### config.mk
export PLATFORM = asap7
export DESIGN_NAME = exec_hazard_ctrl_flat
export DESIGN_NICKNAME = d
export VERILOG_FILES = /design/src/rtl/exec_hazard_ctrl_if.sv /design/src/rtl/exec_hazard_ctrl.sv /design/src/flat_wrapper.sv
export SDC_FILE = /design/constraint.sdc
export NUM_CORES = 1
export LEC_CHECK = 0
export BUFFER_PORTS_ARGS = -buffer_cell BUFx4_ASAP7_75t_R
export CAP_MARGIN = 40
export CORE_AREA = 1 1 5.1 5.3
export CORNER = TC
export CTS_BUF_LIST = BUFx8_ASAP7_75t_R
export DETAILED_ROUTE_END_ITERATION = 10
export DIE_AREA = 0 0 6.1 6.3
export PLACE_DENSITY = 0.77
export REMOVE_ABC_BUFFERS = 1
export SYNTH_ARGS = -nofsm -noshare
export SYNTH_HDL_FRONTEND = slang
export SYNTH_SLANG_ARGS = --single-unit
### constraint.sdc
# times in ps, capacitances in fF
create_clock -name clk -period 250 [get_ports clk]
set_input_delay 50 -clock clk [delete_from_list [all_inputs] [get_ports clk]]
set_output_delay 50 -clock clk [all_outputs]
set_load 5 [all_outputs]
### src/rtl/exec_hazard_ctrl_if.sv
// Hazard-control bundle between the execute-stage pipeline and exec_hazard_ctrl.
// The master drives the decode/execute status and the slave returns PC-select, stall and flush controls.
interface exec_hazard_ctrl_if #(
  parameter int REG_W = 5
);
  logic             Branch_E;
  logic             Uncond_E;
  logic             BrReg_E;
  logic             zero_E;
  logic             MemRead_E;
  logic [REG_W-1:0] rd_E;
  logic [REG_W-1:0] rs1_D;
  logic [REG_W-1:0] rs2_D;
  logic             useRs2_D;
  logic             dmem_busy;
  logic [1:0]       PCSrc;
  logic             stall_F;
  logic             stall_D;
  logic             stall_E;
  logic             flush_D;
  logic             flush_E;

  modport master (
    output Branch_E, Uncond_E, BrReg_E, zero_E, MemRead_E,
    output rd_E, rs1_D, rs2_D, useRs2_D, dmem_busy,
    input  PCSrc, stall_F, stall_D, stall_E, flush_D, flush_E
  );

  modport slave (
    input  Branch_E, Uncond_E, BrReg_E, zero_E, MemRead_E,
    input  rd_E, rs1_D, rs2_D, useRs2_D, dmem_busy,
    output PCSrc, stall_F, stall_D, stall_E, flush_D, flush_E
  );
endinterface

### src/rtl/exec_hazard_ctrl.sv
// Execute-stage sequencer: branch redirect/flush, load-use bubble and dmem freeze.
// Defining EXEC_HAZARD_PERF_EN adds the ld_stall_cnt / br_flush_cnt event counters.
module exec_hazard_ctrl #(
  parameter int BRANCH_PENALTY = 2,
  parameter int REG_W          = 5,
  parameter int ZR_IDX         = 31
) (
  input  logic                clk,
  input  logic                reset,
  exec_hazard_ctrl_if.slave   hz
`ifdef EXEC_HAZARD_PERF_EN
  ,
  output logic [31:0]         ld_stall_cnt,
  output logic [31:0]         br_flush_cnt
`endif
);

  localparam int CNT_W = (BRANCH_PENALTY > 1) ? $clog2(BRANCH_PENALTY) : 1;
  localparam logic [CNT_W-1:0] CNT_LOAD = CNT_W'(BRANCH_PENALTY - 1);
  localparam logic [REG_W-1:0] ZR      = REG_W'(ZR_IDX);

  typedef enum logic [1:0] {
    RUN     = 2'b00,
    LDSTALL = 2'b01,
    FLUSH   = 2'b10
  } state_t;

  state_t           state_r;
  state_t           state_nxt_s;
  logic [CNT_W-1:0] cnt_r;
  logic [CNT_W-1:0] cnt_nxt_s;

  logic       taken_s;
  logic       ld_hz_s;
  logic [1:0] target_s;
  logic [1:0] pcsrc_s;
  logic       stall_f_s;
  logic       stall_d_s;
  logic       stall_e_s;
  logic       flush_d_s;
  logic       flush_e_s;

  // Branch-taken and load-use hazard decode; XZR is never a real producer.
  always_comb begin
    taken_s  = hz.Uncond_E | hz.BrReg_E | (hz.Branch_E & hz.zero_E);
    target_s = hz.BrReg_E ? 2'b10 : 2'b01;
    ld_hz_s  = hz.MemRead_E & (hz.rd_E != ZR) &
               ((hz.rd_E == hz.rs1_D) | (hz.useRs2_D & (hz.rd_E == hz.rs2_D)));
  end

  // State and penalty counter register.
  always_ff @(posedge clk or posedge reset) begin
    if (reset) begin
      state_r <= RUN;
      cnt_r   <= '0;
    end else begin
      state_r <= state_nxt_s;
      cnt_r   <= cnt_nxt_s;
    end
  end

  // Next-state and raw control decode; dmem_busy freezes everything and defers pending work.
  always_comb begin
    state_nxt_s = state_r;
    cnt_nxt_s   = cnt_r;
    pcsrc_s     = 2'b00;
    stall_f_s   = 1'b0;
    stall_d_s   = 1'b0;
    stall_e_s   = 1'b0;
    flush_d_s   = 1'b0;
    flush_e_s   = 1'b0;
    if (hz.dmem_busy) begin
      stall_f_s = 1'b1;
      stall_d_s = 1'b1;
      stall_e_s = 1'b1;
    end else begin
      case (state_r)
        RUN: begin
          if (taken_s) begin
            pcsrc_s   = target_s;
            flush_d_s = 1'b1;
            flush_e_s = 1'b1;
            if (BRANCH_PENALTY > 1) begin
              state_nxt_s = FLUSH;
              cnt_nxt_s   = CNT_LOAD;
            end else begin
              state_nxt_s = RUN;
            end
          end else if (ld_hz_s) begin
            stall_f_s   = 1'b1;
            stall_d_s   = 1'b1;
            flush_e_s   = 1'b1;
            state_nxt_s = LDSTALL;
          end else begin
            state_nxt_s = RUN;
          end
        end
        LDSTALL: begin
          state_nxt_s = RUN;
        end
        FLUSH: begin
          flush_d_s = 1'b1;
          if (cnt_r == {{(CNT_W-1){1'b0}}, 1'b1}) begin
            state_nxt_s = RUN;
            cnt_nxt_s   = '0;
          end else begin
            cnt_nxt_s = cnt_r - {{(CNT_W-1){1'b0}}, 1'b1};
          end
        end
        default: begin
          state_nxt_s = RUN;
          cnt_nxt_s   = '0;
        end
      endcase
    end
  end

  // Output drive, forced quiet while reset is asserted.
  always_comb begin
    if (reset) begin
      hz.PCSrc   = 2'b00;
      hz.stall_F = 1'b0;
      hz.stall_D = 1'b0;
      hz.stall_E = 1'b0;
      hz.flush_D = 1'b0;
      hz.flush_E = 1'b0;
    end else begin
      hz.PCSrc   = pcsrc_s;
      hz.stall_F = stall_f_s;
      hz.stall_D = stall_d_s;
      hz.stall_E = stall_e_s;
      hz.flush_D = flush_d_s;
      hz.flush_E = flush_e_s;
    end
  end

`ifdef EXEC_HAZARD_PERF_EN
  logic ld_evt_s;
  logic br_evt_s;

  // Event pulses; both are naturally zero while frozen.
  always_comb begin
    ld_evt_s = (state_r == RUN) & (state_nxt_s == LDSTALL);
    br_evt_s = (state_r == RUN) & ~hz.dmem_busy & taken_s;
  end

  // Wrapping 32-bit event counters.
  always_ff @(posedge clk or posedge reset) begin
    if (reset) begin
      ld_stall_cnt <= 32'd0;
      br_flush_cnt <= 32'd0;
    end else begin
      if (ld_evt_s) begin
        ld_stall_cnt <= ld_stall_cnt + 32'd1;
      end else begin
        ld_stall_cnt <= ld_stall_cnt;
      end
      if (br_evt_s) begin
        br_flush_cnt <= br_flush_cnt + 32'd1;
      end else begin
        br_flush_cnt <= br_flush_cnt;
      end
    end
  end
`else
  // Counters are absent in this build.
`endif

endmodule

### src/flat_wrapper.sv
// flat-port wrapper written by rule: the top's interface ports become plain ports
module exec_hazard_ctrl_flat 
#(
  parameter int BRANCH_PENALTY = 2,
  parameter int REG_W          = 5,
  parameter int ZR_IDX         = 31
)
  (clk, reset, hz_Branch_E, hz_Uncond_E, hz_BrReg_E, hz_zero_E, hz_MemRead_E, hz_rd_E, hz_rs1_D, hz_rs2_D, hz_useRs2_D, hz_dmem_busy, hz_PCSrc, hz_stall_F, hz_stall_D, hz_stall_E, hz_flush_D, hz_flush_E);
  exec_hazard_ctrl_if #(.REG_W(REG_W)) hz_i ();
  input  logic clk;
  input  logic reset;
  input wire logic [$bits(hz_i.Branch_E)-1:0] hz_Branch_E;
  input wire logic [$bits(hz_i.Uncond_E)-1:0] hz_Uncond_E;
  input wire logic [$bits(hz_i.BrReg_E)-1:0] hz_BrReg_E;
  input wire logic [$bits(hz_i.zero_E)-1:0] hz_zero_E;
  input wire logic [$bits(hz_i.MemRead_E)-1:0] hz_MemRead_E;
  input wire logic [$bits(hz_i.rd_E)-1:0] hz_rd_E;
  input wire logic [$bits(hz_i.rs1_D)-1:0] hz_rs1_D;
  input wire logic [$bits(hz_i.rs2_D)-1:0] hz_rs2_D;
  input wire logic [$bits(hz_i.useRs2_D)-1:0] hz_useRs2_D;
  input wire logic [$bits(hz_i.dmem_busy)-1:0] hz_dmem_busy;
  output wire logic [$bits(hz_i.PCSrc)-1:0] hz_PCSrc;
  output wire logic [$bits(hz_i.stall_F)-1:0] hz_stall_F;
  output wire logic [$bits(hz_i.stall_D)-1:0] hz_stall_D;
  output wire logic [$bits(hz_i.stall_E)-1:0] hz_stall_E;
  output wire logic [$bits(hz_i.flush_D)-1:0] hz_flush_D;
  output wire logic [$bits(hz_i.flush_E)-1:0] hz_flush_E;
  assign hz_i.Branch_E = hz_Branch_E;
  assign hz_i.Uncond_E = hz_Uncond_E;
  assign hz_i.BrReg_E = hz_BrReg_E;
  assign hz_i.zero_E = hz_zero_E;
  assign hz_i.MemRead_E = hz_MemRead_E;
  assign hz_i.rd_E = hz_rd_E;
  assign hz_i.rs1_D = hz_rs1_D;
  assign hz_i.rs2_D = hz_rs2_D;
  assign hz_i.useRs2_D = hz_useRs2_D;
  assign hz_i.dmem_busy = hz_dmem_busy;
  assign hz_PCSrc = hz_i.PCSrc;
  assign hz_stall_F = hz_i.stall_F;
  assign hz_stall_D = hz_i.stall_D;
  assign hz_stall_E = hz_i.stall_E;
  assign hz_flush_D = hz_i.flush_D;
  assign hz_flush_E = hz_i.flush_E;
  exec_hazard_ctrl #(.BRANCH_PENALTY(BRANCH_PENALTY), .REG_W(REG_W), .ZR_IDX(ZR_IDX)) u_core (.clk(clk), .reset(reset), .hz(hz_i));
endmodule
==> qor.csv, run 1 <==
metric;value;unit
violations;setup timing;
drive_gt1_frac;0.630;
startpoint;u_core.state_r[1];
setup_viol;5;
yosys.area.top_type;DFFASRHQNx1;
synth_area_leaders;DFFASRHQNx1 (19%), XNOR2x1 (15%), XNOR2x2 (14%);
final_nets;117;
worstPathMaxFanout;4;
place_area;10.4;sq um
synth.distinct_cells;19;
drc;0;
required;200;ps
power_leakage;11.0;nW
min_period;270;ps
ant_nets;0;
fp.dieH;6.30;microns
drt-m2-wl;46;microns
gp_congestion;0.480;
worstSetupStartpointType;flop;
critPathMaxStageDelay;61;ps
viasPerCell;4.80;
yosysTopAreaCellShare;0.194;
dieArea;38.4;sq um
cts_tree;built;
grt_max_degree;7;
cts_made_buffers;3;
yosysSeqAreaShare;0.194;
maxCapViolCount;0;
r2r-start;u_core.state_r[1];
grt_pass1_wl;270;microns
cts_max_level;1;
crit_chain;INVx1 > NOR2x1 > AND4x1 > AO21x2 > BUFx6f;
fin_setup_tns;-74.2;ps
cts_hold_buf;0;
row_count;15;
m4WireLength;23;microns
rsz0062_at_grt;true;
cts.sink_count;3;
grt_pass1_vias;637;
syn-cell-area;5.88;sq um
floorplan.io_pins;31;
cts-root-buf;BUFx8;
multi_input_area;4.56;sq um
ys_ff_latch;3;
max_freq;3.71;GHz
fin_area;11.8;sq um
final_common_cell;BUFx4;
clk_latency;40;ps
hold_viol;0;
relSlewSlack;0.878;
setup_ws;-19.7;ps
finish.utilization;0.718;
most-common-layout-cells;BUFx4 (24), BUFx3 (10), INVx1 (8);
ff_latch_area;1.14;sq um
crit_arrival;220;ps
port_buffers;30;
period_share;1.08;
hold_class;in2async;
wl_m3;72;microns
dp_hpwl;135;microns
grt_util_all_layers;0.0560;
crit_path_top_delay_cell;DFFASRHQNx1;
postSynthAreaPerCell;0.125;sq um
wirelength;155;microns
routedWlPerCell;1.27;microns
fp.dieW;6.10;microns
skew;0.531;ps
power;0.140;mW
worst_slew_pin_slew;39.1;ps
drv_slew;0;
area_growth_syn_to_layout;100;%
yosys_warnings;1;
endpoint_kind;output port;
drt_iter0_markers;21;
ir_worst_vdd;3.14;mV
status;finished with violations;
fillers;99;
coreArea;16.4;sq um
dr.pass1.iters;2;
crit_type;reg2out;
antennaDiodeCount;0;
path_clk_slew;9;ps
p_per_area;11900;nW/um^2
synthCells;47;
dr_total_vias;586;
initial_core_util;0.358;
clk_path_buf_depth;2;
overflow;0;
-- cell type report --
type	instances	share of cell area
flip-flops and latches	3	0.0965
inverters	7	0.0260
repair buffers	40	0.356
clock buffers	3	0.0446
multi-input cells	35	0.387
well taps	30	0.0743
tie cells	3	0.0111
clock inverters	1	0.00371
-- synthesized netlist by cell type --
cell type and instances:
TIEHIx1 1, AND3x1 2, AO32x2 1, AND4x1 4, XNOR2x2 5, OR3x1 1
AND2x2 4, AOI22x1 1, AO21x2 1, INVx1 7, OR4x1 1, AO22x2 1
NOR2x1 3, DFFASRHQNx1 3, BUFx2 1, AO21x1 3, XNOR2x1 5, AO211x2 1
AND5x1 2
-- power by group --
group / internal, mW / switching, mW / leakage (nW)
combinational: 0.0408 / 0.0251 / 9.74
clock: 0.0410 / 0.00875 / 0.742
sequential: 0.0197 / 0.00471 / 0.510
total: 0.101 / 0.0385 / 11.0
-- per-layer routing --
layer / track usage / vias to the layer above / part of all wire
M2: 0.0933 / 281 / 0.30
M4: 0.0367 / 11 / 0.15
M6: 0 / 0 / 0
M3: 0.107 / 51 / 0.46
M1: - / 243 / -
M7: 0 / - / 0
M5: 0.0392 / 0 / 0.077
-- sequential cells by signal (all words and copies together), names as in the netlist --
name	flops
u_core.state_r	2
u_core.cnt_r	1
-- timing repair --
| action | 4_1_cts | 5_1_grt |
|---|---|---|
| resized for setup | 14 | 1 |
| setup endpoints to repair | 6 | 6 |
| setup buffers | 2 | 1 |
| pin swaps | 9 | 2 |
-- cells by family after synthesis --
group,after synthesis,synth area share
DFF,3,0.194
buffers and inverters,8,0.0645
and+or+nand+nor,17,0.275
other,1,0.00744
AOI/OAI and AO/OA,8,0.174
xor gates and xnor gates,10,0.285
-- path summary, 6_finish.rpt --
| kind | endpoint | slack [ps] | depth (start not counted) |
|---|---|---|---|
| setup / recovery | hz_stall_D | -20 | 5 |
| hold / removal | u_core.state_r[0] | 37 | 3 |
| setup reg to reg | u_core.cnt_r | 54 | 5 |
| hold reg to reg | u_core.cnt_r | 61 | 1 |
| max in group asynchronous | u_core.cnt_r | 198 | 3 |
| min in group clk | u_core.cnt_r | 61 | 1 |
-- metrics by stage --
| step | cells | hold WS (ps) | setup slack [ps] |
|---|---|---|---|
| global route | 122 | 37.8 | -26.5 |
| CTS | 121 | 36.6 | -22.2 |
| floorplan | 48 | 39.1 | 13.0 |
| detailed placement | 115 | 60.7 | -11.7 |
| finish | 122 | 36.9 | -19.7 |
| global placement | 115 | 60.1 | -10.7 |
-- worst max-delay path: cells and delay by family (launching register included) --
family | cells | cell delay, ps
DFF | 1 | 61
buffers and inverters | 2 | 38
and+or+nand+nor | 2 | 54
AOI/OAI and AO/OA | 1 | 25
Note: power is estimated with default switching activity, not from simulation.
==> run 2: changes to the inputs <==
--- a/config.mk
+++ b/config.mk
@@ -14,6 +14,7 @@
 export DIE_AREA = 0 0 6.1 6.3
 export PLACE_DENSITY = 0.77
 export REMOVE_ABC_BUFFERS = 1
+export SLEW_MARGIN = 10
 export SYNTH_ARGS = -nofsm -noshare
 export SYNTH_HDL_FRONTEND = slang
 export SYNTH_SLANG_ARGS = --single-unit
==> constraint.sdc (replaced) <==
# times in ps, capacitances in fF
create_clock -name clk -period 339 [get_ports clk]
set_input_delay 67.8 -clock clk [delete_from_list [all_inputs] [get_ports clk]]
set_output_delay 67.8 -clock clk [all_outputs]
set_load 5 [all_outputs]
==> qor.csv, run 2 (synthesis results as in run 1) <==
metric;value;unit
status;finished clean;
setup_ws;38.1;ps
fp.dieH;6.30;microns
power;0.0907;mW
grt_pass1_vias;595;
final_nets;107;
final_common_cell;BUFx4;
power_leakage;8.77;nW
crit_buf_inv;2;
worst_slew_pin_slew;49.4;ps
dr.pass1.iters;2;
wirelength;140;microns
p_sw_frac;0.284;
required;271;ps
path_depth;5;
drc;0;
min_period;301;ps
overflow;0;
max_freq;3.32;GHz
initial_core_util;0.358;
crit_path_top_delay_cell;DFFASRHQNx1;
grt_pass1_wl;235;microns
worstSetupStartpointType;flop;
rsz0062_at_grt;false;
p_per_area;8730;nW/um^2
area_growth_syn_to_layout;76.9;%
gp_congestion;0.481;
cts-root-buf;BUFx8;
fp.dieW;6.10;microns
cts_hold_buf;0;
hold_class;in2async;
largest_reg_flops;2;
fin_setup_tns;0;ps
period_share;0.887;
p_sw;0.0258;mW
routedWlPerCell;1.25;microns
crit_arrival;233;ps
grt_util_all_layers;0.0476;
drt_iter0_markers;1;
port_buffers;30;
holdWs;43.0;ps
clk_latency;40;ps
floorplan.io_pins;31;
dp.cells;108;
reg2reg_depth;4;
clk_path_buf_depth;2;
r2r_slack;153;ps
dieArea;38.4;sq um
startpoint;u_core.state_r[1];
crit_chain;INVx1 > NOR2x1 > AND4x1 > AO21x1 > BUFx4;
finalNonFillerCells;112;
dp_slack;38.9;ps
reg_top3;u_core.state_r (2), u_core.cnt_r (1);
grt_max_degree;8;
dr_total_vias;534;
skew;0.492;ps
worstSetupEndpoint;hz_stall_F;
r2r-start;u_core.state_r[1];
postCtsSetupBuffers;0;
maxCapViolCount;0;
ir_worst_vdd;1.95;mV
worstPathMaxFanout;4;
r2r_end;u_core.cnt_r;
relSlewSlack;0.846;
viasPerCell;4.77;
internal-power;0.0649;mW
critPathMaxStageDelay;61;ps
antennaDiodeCount;0;
setup_viol;0;
cts_tree;built;
most-common-layout-cells;BUFx4 (30), INVx1 (8), XNOR2x2 (5), XNOR2x1 (5);
crit_type;reg2out;
regMostFlops;u_core.state_r;
row_count;15;
cts_max_level;1;
endpoint_kind;output port;
post_cts_resized;0;
path_clk_slew;9;ps
crit_family;flip-flops;
dp_hpwl;128;microns
cts_made_buffers;3;
cts.sink_count;3;
drive_gt1_frac;0.561;
ant_nets;0;
power_frac_comb;0.396;
hold_viol;0;
p_clk_frac;0.404;
coreArea;16.4;sq um
drv_slew;0;
fillers;85;
p_seq_frac;0.200;
## run 2: final cells by class
type                       count  area, sq um  area share
clock inverter                 1       0.0437     0.00421
tie                            3        0.131      0.0126
multi-input combinational     35         4.32       0.415
inverter                       7        0.306      0.0295
clock buffer                   3        0.525      0.0505
tap                           30        0.875      0.0842
timing repair buffer          30         3.06       0.295
sequential                     3         1.14       0.109
## run 2: worst min path at each step
| stage | startpoint | end | depth (start not counted) |
|---|---|---|---|
| after floorplan | reset | u_core.cnt_r | 1 |
| after global placement | u_core.cnt_r | u_core.cnt_r | 1 |
| after detailed placement | u_core.cnt_r | u_core.cnt_r | 1 |
| after CTS | reset | u_core.state_r[0] | 2 |
| after global routing | reset | u_core.cnt_r | 2 |
| final | reset | u_core.state_r[0] | 2 |
## run 2: power groups by stage
stage	combinational (mW)	sequential, mW	clock [mW]
floorplan	0.0221	0.0179	0
global placement	0.0355	0.0182	0
detailed placement	0.0360	0.0183	0
CTS	0.0361	0.0181	0.0369
global route	0.0375	0.0186	0.0376
finish	0.0359	0.0181	0.0366
## run 2: routing by layer
metal | GRT usage | wire length, microns | vias to the layer above
M1 | - | - | 223
M2 | 0.0772 | 44 | 258
M3 | 0.0895 | 62 | 44
M4 | 0.0344 | 22 | 9
M5 | 0.0348 | 11 | 0
M6 | 0 | 0 | 0
M7 | 0 | 0 | -
## run 2: through the flow
step | area, sq um | util
floorplan | 5.89 | -
global placement | 9.83 | 0.599
detailed placement | 9.83 | 0.599
CTS | 10.4 | 0.634
global route | 10.4 | 0.634
finish | 10.4 | 0.634
==> run 3: changes to the inputs <==
--- a/config.mk
+++ b/config.mk
@@ -5,16 +5,15 @@
 export SDC_FILE = /design/constraint.sdc
 export NUM_CORES = 1
 export LEC_CHECK = 0
+export ABC_AREA = 1
 export BUFFER_PORTS_ARGS = -buffer_cell BUFx4_ASAP7_75t_R
 export CAP_MARGIN = 40
-export CORE_AREA = 1 1 5.1 5.3
+export CORE_UTILIZATION = 40
 export CORNER = TC
 export CTS_BUF_LIST = BUFx8_ASAP7_75t_R
 export DETAILED_ROUTE_END_ITERATION = 10
-export DIE_AREA = 0 0 6.1 6.3
-export PLACE_DENSITY = 0.77
+export PLACE_DENSITY = 0.81
 export REMOVE_ABC_BUFFERS = 1
-export SLEW_MARGIN = 10
 export SYNTH_ARGS = -nofsm -noshare
 export SYNTH_HDL_FRONTEND = slang
 export SYNTH_SLANG_ARGS = --single-unit
==> qor.csv, run 3 <==
metric;value;unit
status;finished clean;
worstSetupStartpointType;flop;
cts_max_level;1;
overflow;0;
m3_usage;0.0997;
setup_ws;31.8;ps
yosys.area.top_type;DFFASRHQNx1;
fp.dieH;6.08;microns
most-common-layout-cells;BUFx4 (30), INVx1 (10), NOR2x1 (10);
worst_slew_pin_slew;62.5;ps
final_common_cell;BUFx4;
area_growth_syn_to_layout;67.1;%
cts_tree;built;
postCtsSetupBuffers;0;
hold_viol;0;
r2r_slack;140;ps
row_count;14;
crit_type;reg2out;
post_cts_resized;0;
required;271;ps
dieArea;36.9;sq um
maxCapViolCount;0;
path_clk_slew;9;ps
period_share;0.906;
ys_dominant_reg_cell;DFFASRHQNx1;
fillers;97;
rsz0062_at_grt;false;
viasPerCell;4.79;
fin_setup_tns;0;ps
globalRoutem2Util;0.101;
synth.distinct_cells;18;
postSynthAreaPerCell;0.115;sq um
synth_most_common_cell;NOR2x1;
dr.pass1.iters;2;
relSlewSlack;0.805;
drv_slew;0;
dp_slack;31.0;ps
dr_total_vias;579;
async_reset_ff_frac;1.00;
wirelength;140;microns
syn-cell-area;6.65;sq um
p_per_area;8000;nW/um^2
ant_nets;0;
worstPathMaxFanout;7;
synthCells;58;
synth_area_leaders;DFFASRHQNx1 (17%), NOR2x1 (13%), XOR2x2 (12%);
r2r-start;u_core.state_r[1];
gp_congestion;0.473;
finish.utilization;0.726;
coreArea;15.3;sq um
yosys-top-cells-count;NOR2x1 (10), INVx1 (9), AOI21x1 (5), XOR2x2 (5);
largest_reg_flops;2;
hold_class;in2async;
ir_worst_vdd;3.06;mV
finalNonFillerCells;121;
grt_max_degree;8;
grt_util_all_layers;0.0538;
cts_made_buffers;3;
use_m4;0.0295;
initial_core_util;0.434;
yosysSeqAreaShare;0.171;
cts.sink_count;3;
setup_viol;0;
fin_area;11.1;sq um
r2r_end;u_core.state_r[1];
power;0.0888;mW
yosys_warnings;1;
max_freq;3.26;GHz
fp.dieW;6.08;microns
port_buffers;30;
final_nets;118;
cts-root-buf;BUFx8;
clk_latency;41;ps
ys_ff_latch;3;
place_area;10.5;sq um
endpoint_kind;output port;
routedWlPerCell;1.16;microns
drt_iter0_markers;20;
yosysTopAreaCellShare;0.171;
regMostFlops;u_core.state_r;
dp_hpwl;128;microns
cts_hold_buf;0;
reg_top3;u_core.state_r (2), u_core.cnt_r (1);
skew;0.775;ps
reg2reg_depth;5;
crit_arrival;239;ps
grt_pass1_vias;612;
drive_gt1_frac;0.473;
antennaDiodeCount;0;
holdWs;43.4;ps
min_period;307;ps
grt_pass1_wl;245;microns
floorplan.io_pins;31;
dp.cells;117;
clk_path_buf_depth;2;
power_leakage;9.15;nW
busiest_layer;M2;
drc;0;
-- run 3: cell count changes after synthesis, moves of 4 or more --
cell / before / now
XNOR2x1: 5 / 0
NOR2x1: 3 / 10
XOR2x2: 0 / 5
XNOR2x2: 5 / 1
AOI21x1: 0 / 5
XOR2x1: 0 / 4
-- run 3: worst max-delay path by stage --
stage                                 start    endpoint  slack (ps)  depth (start not counted)
final                     u_core.state_r[1]  hz_stall_D          32                          5
after detailed placement         hz_rd_E[3]  hz_stall_D          31                          8
after floorplan                  hz_BrReg_E  hz_stall_D          73                          6
after CTS                        hz_rd_E[3]  hz_stall_D          30                          8
after global placement           hz_rd_E[1]  hz_stall_F          33                          8
after global routing      u_core.state_r[1]  hz_stall_D          22                          5
-- run 3: final cells by class --
| cell class | instances | area [sq um] | area share |
|---|---|---|---|
| flip-flops and latches | 3 | 1.14 | 0.102 |
| well taps | 28 | 0.816 | 0.0735 |
| multi-input cells | 44 | 5.00 | 0.450 |
| inverters | 9 | 0.394 | 0.0354 |
| clock inverters | 1 | 0.0437 | 0.00394 |
| clock buffers | 3 | 0.525 | 0.0472 |
| repair buffers | 30 | 3.06 | 0.276 |
| tie cells | 3 | 0.131 | 0.0118 |
-- run 3: routing by layer --
metal,up-vias,routed length [microns]
M1,246,-
M2,273,47
M3,44,60
M4,16,20
M5,0,12
M6,0,0
M7,-,0
-- run 3: cells by family after synthesis --
group	count (synthesis)	share of synthesized area
compound gates	11	0.173
xor+xnor	10	0.250
buf+inv	10	0.0702
flops	3	0.171
other cells	1	0.00658
simple gates	23	0.329
-- run 3: worst max-delay path, cell delays in order (launching register included) --
cell and delay [ps]:
DFFASRHQNx1 80, NAND2x1 31, NOR2x1 16, NAND2x1 21
AOI21x1 14, BUFx4 35
-- run 3: report_power, final --
part	internal, mW	switching, mW
Sequential	0.0133	0.00407
Combinational	0.0191	0.0154
Clock	0.0302	0.00679
Total	0.0626	0.0262
